--- src/rtl/gemclct_pkg.sv ---
`default_nettype none
// +--------------------------------------------------------------------------+
// | gemclct_pkg                                                              |
// | Shared widths, FIFO entry layout and decoder FSM encoding.               |
// | Rev 1.0                                                                  |
// +--------------------------------------------------------------------------+
package gemclct_pkg;

  localparam int CAND_N  = 8;
  localparam int WIN_W   = 3;
  localparam int PRI_W   = 10;
  localparam int XKY_W   = 10;
  localparam int ENTRY_W = WIN_W + PRI_W + XKY_W;

  typedef enum logic [0:0] {
    IDLE = 1'b0,
    DEAD = 1'b1
  } state_e;

  function automatic logic [CAND_N-1:0] win_onehot(input logic [WIN_W-1:0] win);
    return CAND_N'(1) << win;
  endfunction

endpackage
`default_nettype wire

--- src/rtl/gemclct_sfifo.sv ---
`default_nettype none
// +--------------------------------------------------------------------------+
// | gemclct_sfifo                                                            |
// | Show-ahead synchronous FIFO, async reset, sticky overflow on drop.       |
// | Rev 1.0                                                                  |
// +--------------------------------------------------------------------------+
module gemclct_sfifo #(
  parameter int WIDTH = 23,
  parameter int DEPTH = 4
) (
  input  logic                     clk_i,
  input  logic                     rst_i,
  input  logic                     wr_en_i,
  input  logic [WIDTH-1:0]         wr_data_i,
  input  logic                     rd_en_i,
  output logic [WIDTH-1:0]         rd_data_o,
  output logic                     empty_o,
  output logic                     full_o,
  output logic [$clog2(DEPTH):0]   cnt_o,
  output logic                     ovf_o
);

  localparam int AW = $clog2(DEPTH);

  logic [WIDTH-1:0] mem_q [DEPTH];
  logic [AW-1:0]    wptr_q, rptr_q;
  logic [AW:0]      cnt_q;
  logic             ovf_q;

  logic             empty_w, full_w, do_rd_w, do_wr_w;

  assign empty_w = (cnt_q == '0);
  assign full_w  = (cnt_q == (AW+1)'(DEPTH));
  assign do_rd_w = rd_en_i && !empty_w;
  // A pop on the same edge frees the slot, so a full FIFO can still accept.
  assign do_wr_w = wr_en_i && (!full_w || do_rd_w);

  always_ff @(posedge clk_i or posedge rst_i) begin
    if (rst_i) begin
      wptr_q <= '0;
      rptr_q <= '0;
      cnt_q  <= '0;
      ovf_q  <= 1'b0;
    end else begin
      if (do_wr_w) wptr_q <= wptr_q + 1'b1;
      if (do_rd_w) rptr_q <= rptr_q + 1'b1;
      case ({do_wr_w, do_rd_w})
        2'b10:   cnt_q <= cnt_q + 1'b1;
        2'b01:   cnt_q <= cnt_q - 1'b1;
        default: cnt_q <= cnt_q;
      endcase
      if (wr_en_i && !do_wr_w) ovf_q <= 1'b1;
    end
  end

  always_ff @(posedge clk_i) begin
    if (do_wr_w) mem_q[wptr_q] <= wr_data_i;
  end

  assign rd_data_o = empty_w ? '0 : mem_q[rptr_q];
  assign empty_o   = empty_w;
  assign full_o    = full_w;
  assign cnt_o     = cnt_q;
  assign ovf_o     = ovf_q;

endmodule
`default_nettype wire

--- src/rtl/gemclct_win_decoder.sv ---
`default_nettype none
// +--------------------------------------------------------------------------+
// | gemclct_win_decoder                                                      |
// | Confirms the GEM-CLCT winner, applies pri cut and dead time, decodes the |
// | window to one-hot and buffers accepts. GEMCLCT_DEC_STATS_EN adds counts. |
// | Rev 1.0                                                                  |
// +--------------------------------------------------------------------------+
module gemclct_win_decoder
  import gemclct_pkg::*;
#(
  parameter int FIFO_DEPTH = 4,
  parameter int DEAD_W     = 4
) (
  input  logic                        clock,
  input  logic                        global_reset,
  input  logic                        best_vld,
  input  logic [CAND_N-1:0]           match_vpf,
  input  logic [WIN_W-1:0]            win_best,
  input  logic [PRI_W-1:0]            pri_best,
  input  logic [XKY_W-1:0]            gem_xky_best,
  input  logic [PRI_W-1:0]            pri_max,
  input  logic [DEAD_W-1:0]           dead_bx,
  output logic                        match_vld,
  output logic [CAND_N-1:0]           match_onehot,
  output logic [PRI_W-1:0]            match_pri,
  output logic [XKY_W-1:0]            match_xky,
  input  logic                        rd_en,
  output logic [ENTRY_W-1:0]          rd_data,
  output logic                        fifo_empty,
  output logic                        fifo_full,
  output logic [$clog2(FIFO_DEPTH):0] fifo_cnt,
  output logic                        fifo_ovf
`ifdef GEMCLCT_DEC_STATS_EN
  ,
  output logic [15:0]                 n_accept,
  output logic [15:0]                 n_reject
`endif
);

  state_e              state_q, state_d;
  logic [DEAD_W-1:0]   dead_q, dead_d;

  logic                accept_w;
  logic [ENTRY_W-1:0]  entry_w;

  logic                vld_q;
  logic [CAND_N-1:0]   onehot_q;
  logic [PRI_W-1:0]    pri_q;
  logic [XKY_W-1:0]    xky_q;

  always_ff @(posedge clock or posedge global_reset) begin
    if (global_reset) begin
      state_q <= IDLE;
      dead_q  <= '0;
    end else begin
      state_q <= state_d;
      dead_q  <= dead_d;
    end
  end

  always_comb begin
    state_d = state_q;
    dead_d  = dead_q;
    case (state_q)
      IDLE: begin
        if (accept_w && (dead_bx != '0)) begin
          state_d = DEAD;
          dead_d  = dead_bx;
        end
      end
      DEAD: begin
        // Leave on the 1->0 step; the <= also guards a stray zero count.
        if (dead_q <= DEAD_W'(1)) begin
          state_d = IDLE;
          dead_d  = '0;
        end else begin
          dead_d  = dead_q - 1'b1;
        end
      end
      default: begin
        state_d = IDLE;
        dead_d  = '0;
      end
    endcase
  end

  always_comb begin
    accept_w = best_vld && match_vpf[win_best] && (pri_best <= pri_max)
               && (state_q == IDLE);
    entry_w  = {win_best, pri_best, gem_xky_best};
  end

  always_ff @(posedge clock or posedge global_reset) begin
    if (global_reset) begin
      vld_q    <= 1'b0;
      onehot_q <= '0;
      pri_q    <= '0;
      xky_q    <= '0;
    end else if (accept_w) begin
      vld_q    <= 1'b1;
      onehot_q <= win_onehot(win_best);
      pri_q    <= pri_best;
      xky_q    <= gem_xky_best;
    end else begin
      vld_q    <= 1'b0;
      onehot_q <= '0;
      pri_q    <= '0;
      xky_q    <= '0;
    end
  end

  assign match_vld    = vld_q;
  assign match_onehot = onehot_q;
  assign match_pri    = pri_q;
  assign match_xky    = xky_q;

  gemclct_sfifo #(
    .WIDTH (ENTRY_W),
    .DEPTH (FIFO_DEPTH)
  ) u_fifo (
    .clk_i     (clock),
    .rst_i     (global_reset),
    .wr_en_i   (accept_w),
    .wr_data_i (entry_w),
    .rd_en_i   (rd_en),
    .rd_data_o (rd_data),
    .empty_o   (fifo_empty),
    .full_o    (fifo_full),
    .cnt_o     (fifo_cnt),
    .ovf_o     (fifo_ovf)
  );

`ifdef GEMCLCT_DEC_STATS_EN
  logic [15:0] n_accept_q, n_reject_q;

  // Rejects include valid cycles swallowed by the dead time.
  always_ff @(posedge clock or posedge global_reset) begin
    if (global_reset) begin
      n_accept_q <= '0;
      n_reject_q <= '0;
    end else begin
      if (accept_w && (n_accept_q != 16'hFFFF)) n_accept_q <= n_accept_q + 1'b1;
      if (best_vld && !accept_w && (n_reject_q != 16'hFFFF)) n_reject_q <= n_reject_q + 1'b1;
    end
  end

  assign n_accept = n_accept_q;
  assign n_reject = n_reject_q;
`endif

endmodule
`default_nettype wire

--- config.mk ---
export PLATFORM = ihp-sg13g2
export DESIGN_NAME = gemclct_win_decoder
export DESIGN_NICKNAME = d
export VERILOG_FILES = /design/src/rtl/gemclct_pkg.sv /design/src/rtl/gemclct_sfifo.sv /design/src/rtl/gemclct_win_decoder.sv
export SDC_FILE = /design/constraint.sdc
export NUM_CORES = 1
export LEC_CHECK = 0
export BUFFER_PORTS_ARGS = -buffer_cell sg13g2_buf_1
export CAP_MARGIN = 10
export CORE_MARGIN = 24
export CORE_UTILIZATION = 45
export CTS_BUF_LIST = sg13g2_buf_16
export DETAILED_ROUTE_END_ITERATION = 7
export GPL_ROUTABILITY_DRIVEN = 0
export PLACE_DENSITY = 0.69
export SYNTH_ARGS = -nofsm -noshare
export SYNTH_HDL_FRONTEND = slang
export SYNTH_SLANG_ARGS = --single-unit
--- constraint.sdc ---
create_clock -name clock -period 4.1 [get_ports clock]
set_clock_uncertainty 0.1 [all_clocks]
set_input_delay 0.615 -clock clock [delete_from_list [all_inputs] [get_ports clock]]
set_output_delay 0.615 -clock clock [all_outputs]
set_load 0.01 [all_outputs]
==> results of run 1 <==
area by class of cell:
class                      count  area share [%]
tie                           92            4.48
timing repair buffer         144            7.01
clock buffer                  49            14.9
multi-input combinational    286            28.9
clock inverter                 6           0.219
sequential                   134            44.0
inverter                      14           0.511
worst max-delay path, delay by kind of cell:
kind | cells | cell delay [ps]
AND/OR/NAND/NOR | 3 | 730
buffers and inverters | 4 | 910
AO/OA/AOI/OAI | 3 | 430
multiplexers | 1 | 210
worst min-delay path by stage:
stage | from | to | slack (ps) | cells after the start
after floorplan | u_fifo.ovf_o$_DFFE_PP0P_ | u_fifo.ovf_o$_DFFE_PP0P_ | 190 | 1
after global placement | u_fifo.ovf_o$_DFFE_PP0P_ | u_fifo.ovf_o$_DFFE_PP0P_ | 200 | 1
after detailed placement | u_fifo.ovf_o$_DFFE_PP0P_ | u_fifo.ovf_o$_DFFE_PP0P_ | 190 | 1
after CTS | u_fifo.ovf_o$_DFFE_PP0P_ | u_fifo.ovf_o$_DFFE_PP0P_ | 200 | 1
after global routing | u_fifo.ovf_o$_DFFE_PP0P_ | u_fifo.ovf_o$_DFFE_PP0P_ | 210 | 1
final | u_fifo.ovf_o$_DFFE_PP0P_ | u_fifo.ovf_o$_DFFE_PP0P_ | 200 | 1
state kept, by name, indices dropped and copies added (netlist names):
register	count
u_fifo.mem_q	92
match_pri	10
match_xky	10
match_onehot	8
dead_q	4
u_fifo.cnt_o	3
u_fifo.rptr_q	2
u_fifo.wptr_q	2
match_vld	1
state_q	1
u_fifo.ovf_o	1
cells in the mapped netlist:
master	number	share of area, %
sg13g2_a221oi_1	7	0.89
sg13g2_buf_8	10	2.1
sg13g2_mux4_1	25	8.3
sg13g2_dfrbpq_1	134	57
sg13g2_nand2b_1	16	1.3
sg13g2_inv_1	14	0.66
sg13g2_mux2_1	95	15
sg13g2_xor2_1	2	0.25
sg13g2_a21o_1	2	0.22
sg13g2_a22oi_1	3	0.28
sg13g2_and2_1	24	1.9
sg13g2_nand2_1	6	0.38
sg13g2_nor4_1	5	0.47
sg13g2_or2_1	4	0.32
sg13g2_nor2_1	17	1.1
sg13g2_or4_1	3	0.38
sg13g2_o21ai_1	11	0.87
sg13g2_or3_1	2	0.22
sg13g2_buf_1	19	1.2
sg13g2_buf_2	5	0.40
sg13g2_nand3b_1	2	0.22
sg13g2_buf_4	7	0.89
sg13g2_xnor2_1	6	0.76
sg13g2_nor2b_1	31	2.5
sg13g2_and3_1	1	0.11
sg13g2_a21oi_1	8	0.63
sg13g2_nor3_1	8	0.63
sg13g2_nor4_2	2	0.38
sg13g2_nand4_1	1	0.095
sg13g2_nand3_1	5	0.40
sg13g2_tiehi	1	0.063
power by group through the flow:
stage | clock network, uW | logic, uW | registers, uW
5_1_grt | 2380 | 1060 | 2670
6_report | 2300 | 987 | 2630
3_5_place_dp | 0 | 985 | 2650
2_1_floorplan | 0 | 837 | 2560
4_1_cts | 2310 | 996 | 2640
3_3_place_gp | 0 | 967 | 2630
routing by layer:
layer | part of all wire, % | vias to the layer above | routed length [um]
Metal1 | - | 2220 | -
Metal2 | 54 | 1863 | 12200
Metal3 | 45 | 46 | 10200
Metal4 | 1.5 | 0 | 337
Metal5 | 0 | - | 0
logic make-up (layout without fill, tap and decap cells):
group | Yosys count | after routing | synth area share, %
other | 1 | 92 | 0.0633
buffers and inverters | 55 | 213 | 5.20
flip-flops | 134 | 134 | 57.2
AO/OA/AOI/OAI | 31 | 31 | 2.89
AND/OR/NAND/NOR | 127 | 127 | 10.3
XOR/XNOR | 8 | 8 | 1.01
multiplexers | 120 | 120 | 23.3
metrics by stage:
| stage | instance area [um^2] | util [%] | cells | hold slack (ps) | total power (uW) |
|---|---|---|---|---|---|
| after floorplan | 12100 | - | 567 | 191 | 3390 |
| after global placement | 12700 | 51.3 | 670 | 199 | 3600 |
| after detailed placement | 12700 | 51.3 | 670 | 189 | 3630 |
| after CTS | 14900 | 60.4 | 725 | 201 | 5950 |
| after global routing | 14900 | 60.4 | 725 | 210 | 6120 |
| final | 14900 | 60.4 | 725 | 198 | 5920 |
==> flow_metrics.env, run 1 <==
export IMPL_worst_path_largest_cell_delay_ps=330
export IMPL_rsz0062_at_grt="false"
export IMPL_end_kind="register"
export IMPL_post_synth_instance_area_mm2=0.0115
export IMPL_cts_hold_buffers_added=0
export IMPL_p_int_uw=4820
export IMPL_power_combinational_fraction_pct=16.7
export IMPL_top_usage_layer="Metal2"
export IMPL_clock_sinks=134
export IMPL_groute_layer_metal3_usage_pct=11.5
export IMPL_fin_crit_ps=2840
export IMPL_critical_path_max_fanout=7
export IMPL_clkSlewWorstSetupHoldPaths_ps=20
export IMPL_route_vias_total=4129
export IMPL_htree_levels=5
export IMPL_grt_util_metal4_pct=0.196
export IMPL_final_seq_area_mm2=0.00656
export IMPL_terminus_of_the_critical_flop_to_flop_path="u_fifo.mem_q[1][4]$_DFFE_PP_"
export IMPL_worst_slew_margin_rel_pct=76.5
export IMPL_multi_input_area_mm2=0.00431
export IMPL_grt_pass1_vias=4513
export IMPL_most_common_cell_after_layout_fill_and_taps_aside="sg13g2_buf_1"
export IMPL_timing_final_max_slew_violations=0
export IMPL_power_frac_seq_pct=44.5
export IMPL_detail_route_wl_per_cell_um=31.3
export IMPL_drive_gt1_share_pct=7.03
export IMPL_pwr_per_cell_area_mw_per_mm2=397
export IMPL_grt_antenna_before_repair=0
export IMPL_buffer_count_from_post_cts_setup_fixing=0
export IMPL_clock_path_buffers=3
export IMPL_max_fanout_violation_count=1
export IMPL_worstReg2RegStart="state_q$_DFF_PP0_"
export IMPL_p_sw_uw=1100
export IMPL_syn_to_final_growth_pct=30.0
export IMPL_worst_ir_drop_on_vdd_mv=2.75
export IMPL_fillCellCount=1173
export IMPL_pre_cts_slack_ps=983
export IMPL_cts_root_buffer_cell="sg13g2_buf_16"
export IMPL_leakagePower_uw=0.740
export IMPL_antenna_diode_count=0
export IMPL_drt_initial_drc_count=140
export IMPL_critical_path_cell_chain="buf_1, buf_1, and2_1, a22oi_1, a221oi_1, o21ai_1, nor4_1, and2_1, buf_1, buf_1, mux2_1"
export IMPL_timing_final_ws_setup_ps=1260
export IMPL_syn_inst=476
export IMPL_leading_cell_types_in_the_layout_fill_and_taps_excluded="144 x sg13g2_buf_1, 134 x sg13g2_dfrbpq_1, 95 x sg13g2_mux2_1"
export IMPL_cts_resized_gates=0
export IMPL_seq_area_frac_synth_pct=57.2
export IMPL_io_pins=107
export IMPL_grt_overflow_total=0
export IMPL_synth_cell_type_count=31
export IMPL_grt_start_max_net_pins=17
export IMPL_r2r_slack_ps=1800
export IMPL_setup_worst_path_start="win_best[0]"
export IMPL_grt_first_pass_wirelength_um=33800
export IMPL_detail_route_wirelength_um=22700
export IMPL_hold_class="reg2reg"
export IMPL_floorplan_tapcells=0
export IMPL_worstSkewPairLatency_ps=290
export IMPL_chipWidth_um=208
export IMPL_worst_setup_path_endpoint="u_fifo.mem_q[1][4]$_DFFE_PP_"
export IMPL_global_route_usage_metal2_pct=17.3
export IMPL_die_area_mm2=0.0431
export IMPL_cap_violations=0
export IMPL_r2r_worst_path_depth=8
export IMPL_detail_route_first_pass_iterations=4
export IMPL_initial_core_util_pct=46.5
export IMPL_cts_buffers_inserted=49
export IMPL_ys_warn_count=1
export IMPL_run_status="complete, but fails checks"
export IMPL_groute_usage_overall_pct=7.10
export IMPL_worstSetupPathType="in2reg"
export IMPL_tritoncts="built"
export IMPL_clock_power_share_pct=38.9
export IMPL_violated_checks="max-fanout violations"
export IMPL_placeableCoreArea_mm2=0.0247
export IMPL_route_antenna_remaining_nets=0
export IMPL_routed_via_density=5.70
export IMPL_number_of_input_and_output_port_buffers_inserted=106
export IMPL_worstMarginPinSlew_ps=589
export IMPL_die_height_um=208
export IMPL_synth_avg_cell_area_um2=24.1
export IMPL_synth_seq_cells=134
export IMPL_timing_critical_path_mode_cell="sg13g2_buf_1"
export IMPL_setup_tns_ps=0
export IMPL_detail_route_drc_violations=0
export IMPL_hold_viol_final=0
export IMPL_final_setup_viol_count=0
export IMPL_critPathRequiredTime_ps=4160
export IMPL_max_freq_mhz=352
export IMPL_critPathArrivalTime_ps=2910
export IMPL_crit_path_start_kind="primary input"
export IMPL_final_min_period_over_clock_period_pct=69.4
export IMPL_netSwitchingFraction_pct=18.6
export IMPL_num_nets_final=770
export IMPL_timing_critical_path_slowest_stage_cell="sg13g2_nor4_1"
export IMPL_core_rowCount=41
export IMPL_place_detailed_hpwl_um=17400
No activity file was read; power rests on OpenSTA's default activity.
==> run 2, diff against run 1 <==
PLACE_DENSITY = 0.72   (was 0.69)
clock period = 2.6 ns   (was 4.1 ns; I/O delays follow)
==> flow_metrics.env, run 2 (synthesis gave the netlist of run 1 again) <==
export IMPL_route_antenna_remaining_nets=0
export IMPL_chipWidth_um=208
export IMPL_p_int_uw=7610
export IMPL_timing_critical_path_mode_cell="sg13g2_buf_1"
export IMPL_groute_usage_overall_pct=7.13
export IMPL_critical_path_top_delay_family="buffers and inverters"
export IMPL_hold_class="reg2reg"
export IMPL_worst_slew_margin_rel_pct=77.4
export IMPL_routed_via_density=5.69
export IMPL_tritoncts="built"
export IMPL_clkSlewWorstSetupHoldPaths_ps=20
export IMPL_die_height_um=208
export IMPL_detail_route_wirelength_um=22500
export IMPL_postLayoutCoreUtil_pct=60.7
export IMPL_hold_path_depth=1
export IMPL_clock_path_buffers=3
export IMPL_timing_final_max_slew_violations=0
export IMPL_leakagePower_uw=0.730
export IMPL_antenna_diode_count=0
export IMPL_cap_violations=0
export IMPL_cts_root_buffer_cell="sg13g2_buf_16"
export IMPL_most_common_cell_after_layout_fill_and_taps_aside="sg13g2_buf_1"
export IMPL_place_detailed_hpwl_um=17300
export IMPL_worst_path_largest_cell_delay_ps=280
export IMPL_core_rowCount=41
export IMPL_grt_overflow_total=0
export IMPL_critPathArrivalTime_ps=2170
export IMPL_final_min_period_over_clock_period_pct=81.1
export IMPL_metal4_wire_length_um=197
export IMPL_power_frac_seq_pct=44.1
export IMPL_clock_power_share_pct=38.8
export IMPL_run_status="complete, but fails checks"
export IMPL_wirelength_metal2_um=11700
export IMPL_grt_pass1_vias=4641
export IMPL_detail_route_wl_per_cell_um=30.6
export IMPL_critical_path_cell_chain="buf_1, mux4_1, nand2b_1, a221oi_1, o21ai_1, nor4_1, and2_1, buf_1, buf_2, mux2_1"
export IMPL_max_freq_mhz=474
export IMPL_r2r_worst_path_depth=9
export IMPL_fin_crit_ps=2110
export IMPL_clock_sinks=134
export IMPL_r2r_slack_ps=630
export IMPL_p_sw_uw=1740
export IMPL_setup_tns_ps=0
export IMPL_path_depth=10
export IMPL_worstSetupPathType="in2reg"
export IMPL_wl_metal3_um=10600
export IMPL_route_vias_total=4171
export IMPL_whs_endpoint="u_fifo.ovf_o$_DFFE_PP0P_"
export IMPL_detail_route_drc_violations=0
export IMPL_buffer_count_from_post_cts_setup_fixing=0
export IMPL_drt_initial_drc_count=101
export IMPL_hold_start="u_fifo.ovf_o$_DFFE_PP0P_"
export IMPL_worstReg2RegStart="u_fifo.cnt_o[0]$_DFFE_PP0P_"
export IMPL_crit_path_start_kind="primary input"
export IMPL_largest_register_ffs=92
export IMPL_rsz0062_at_grt="false"
export IMPL_cp_num_buf_inv=3
export IMPL_violated_checks="max-fanout violations"
export IMPL_leading_cell_types_in_the_layout_fill_and_taps_excluded="143 x sg13g2_buf_1, 134 x sg13g2_dfrbpq_1, 95 x sg13g2_mux2_1"
export IMPL_number_of_input_and_output_port_buffers_inserted=106
export IMPL_grt_antenna_before_repair=0
export IMPL_max_fanout_violation_count=1
export IMPL_drive_gt1_share_pct=8.19
export IMPL_num_nets_final=778
export IMPL_io_pins=107
export IMPL_end_kind="register"
export IMPL_placeableCoreArea_mm2=0.0247
export IMPL_htree_levels=5
export IMPL_critical_path_max_fanout=8
export IMPL_grt_start_max_net_pins=17
export IMPL_cts_hold_buffers_added=0
export IMPL_power_combinational_fraction_pct=17.0
export IMPL_die_area_mm2=0.0431
export IMPL_pwr_per_cell_area_mw_per_mm2=624
export IMPL_largest_register_by_flop_count="u_fifo.mem_q"
export IMPL_detail_route_first_pass_iterations=4
export IMPL_syn_to_final_growth_pct=30.7
export IMPL_grt_first_pass_wirelength_um=34300
export IMPL_cts_buffers_inserted=49
export IMPL_worst_ir_drop_on_vdd_mv=10.5
export IMPL_timing_critical_path_slowest_stage_cell="sg13g2_nor4_1"
export IMPL_terminus_of_the_critical_flop_to_flop_path="u_fifo.mem_q[3][10]$_DFFE_PP_"
export IMPL_netSwitchingFraction_pct=18.6
export IMPL_cts_resized_gates=0
export IMPL_critPathRequiredTime_ps=2660
export IMPL_floorplan_tapcells=0
export IMPL_worstSkewPairLatency_ps=290
export IMPL_worstMarginPinSlew_ps=566
export IMPL_initial_core_util_pct=46.5
export IMPL_final_setup_viol_count=0
export IMPL_hold_viol_final=0
[run 2: stage by stage]
step                      power [uW]  area [um^2]  hold WS [ps]  setup WS, ps  std cells
after detailed placement        5730        12700           184           206        678
after global routing            9670        15000           164           337        733
final                           9350        15000           196           490        733
after floorplan                 5350        12100           191           632        567
after global placement          5670        12700           198           249        678
after CTS                       9390        15000           187           478        733
[run 2: worst max-delay path by stage]
stage / start / endpoint / slack, ps
2_1_floorplan: pri_best[7] / u_fifo.mem_q[0][20]$_DFFE_PP_ / 630
3_3_place_gp: win_best[0] / u_fifo.mem_q[3][8]$_DFFE_PP_ / 250
3_5_place_dp: win_best[0] / u_fifo.mem_q[3][10]$_DFFE_PP_ / 210
4_1_cts: u_fifo.cnt_o[1]$_DFFE_PP0P_ / rd_data[17] / 480
5_1_grt: win_best[0] / u_fifo.mem_q[3][10]$_DFFE_PP_ / 340
6_report: win_best[0] / u_fifo.mem_q[3][10]$_DFFE_PP_ / 490
[run 2: routing by layer]
layer,part of all wire [%],up-vias,GRT usage (%)
Metal1,-,2238,-
Metal2,52,1879,16.9
Metal3,47,54,12.1
Metal4,0.88,0,0
Metal5,0,-,0
[run 2: power groups by stage]
stage	combinational [uW]	clock [uW]	sequential, uW
final	1590	3630	4130
after global routing	1720	3760	4190
after global placement	1550	0	4120
after CTS	1600	3660	4140
after floorplan	1320	0	4030
after detailed placement	1580	0	4150
[run 2: layout make-up]
| class | count | area (um^2) |
|---|---|---|
| clock inverters | 6 | 32.7 |
| tie cells | 92 | 668 |
| repair buffers | 152 | 1120 |
| clock buffers | 49 | 2220 |
| inverters | 14 | 76.2 |
| fillers | 1189 | 9700 |
| multi-input cells | 286 | 4310 |
| flip-flops and latches | 134 | 6560 |
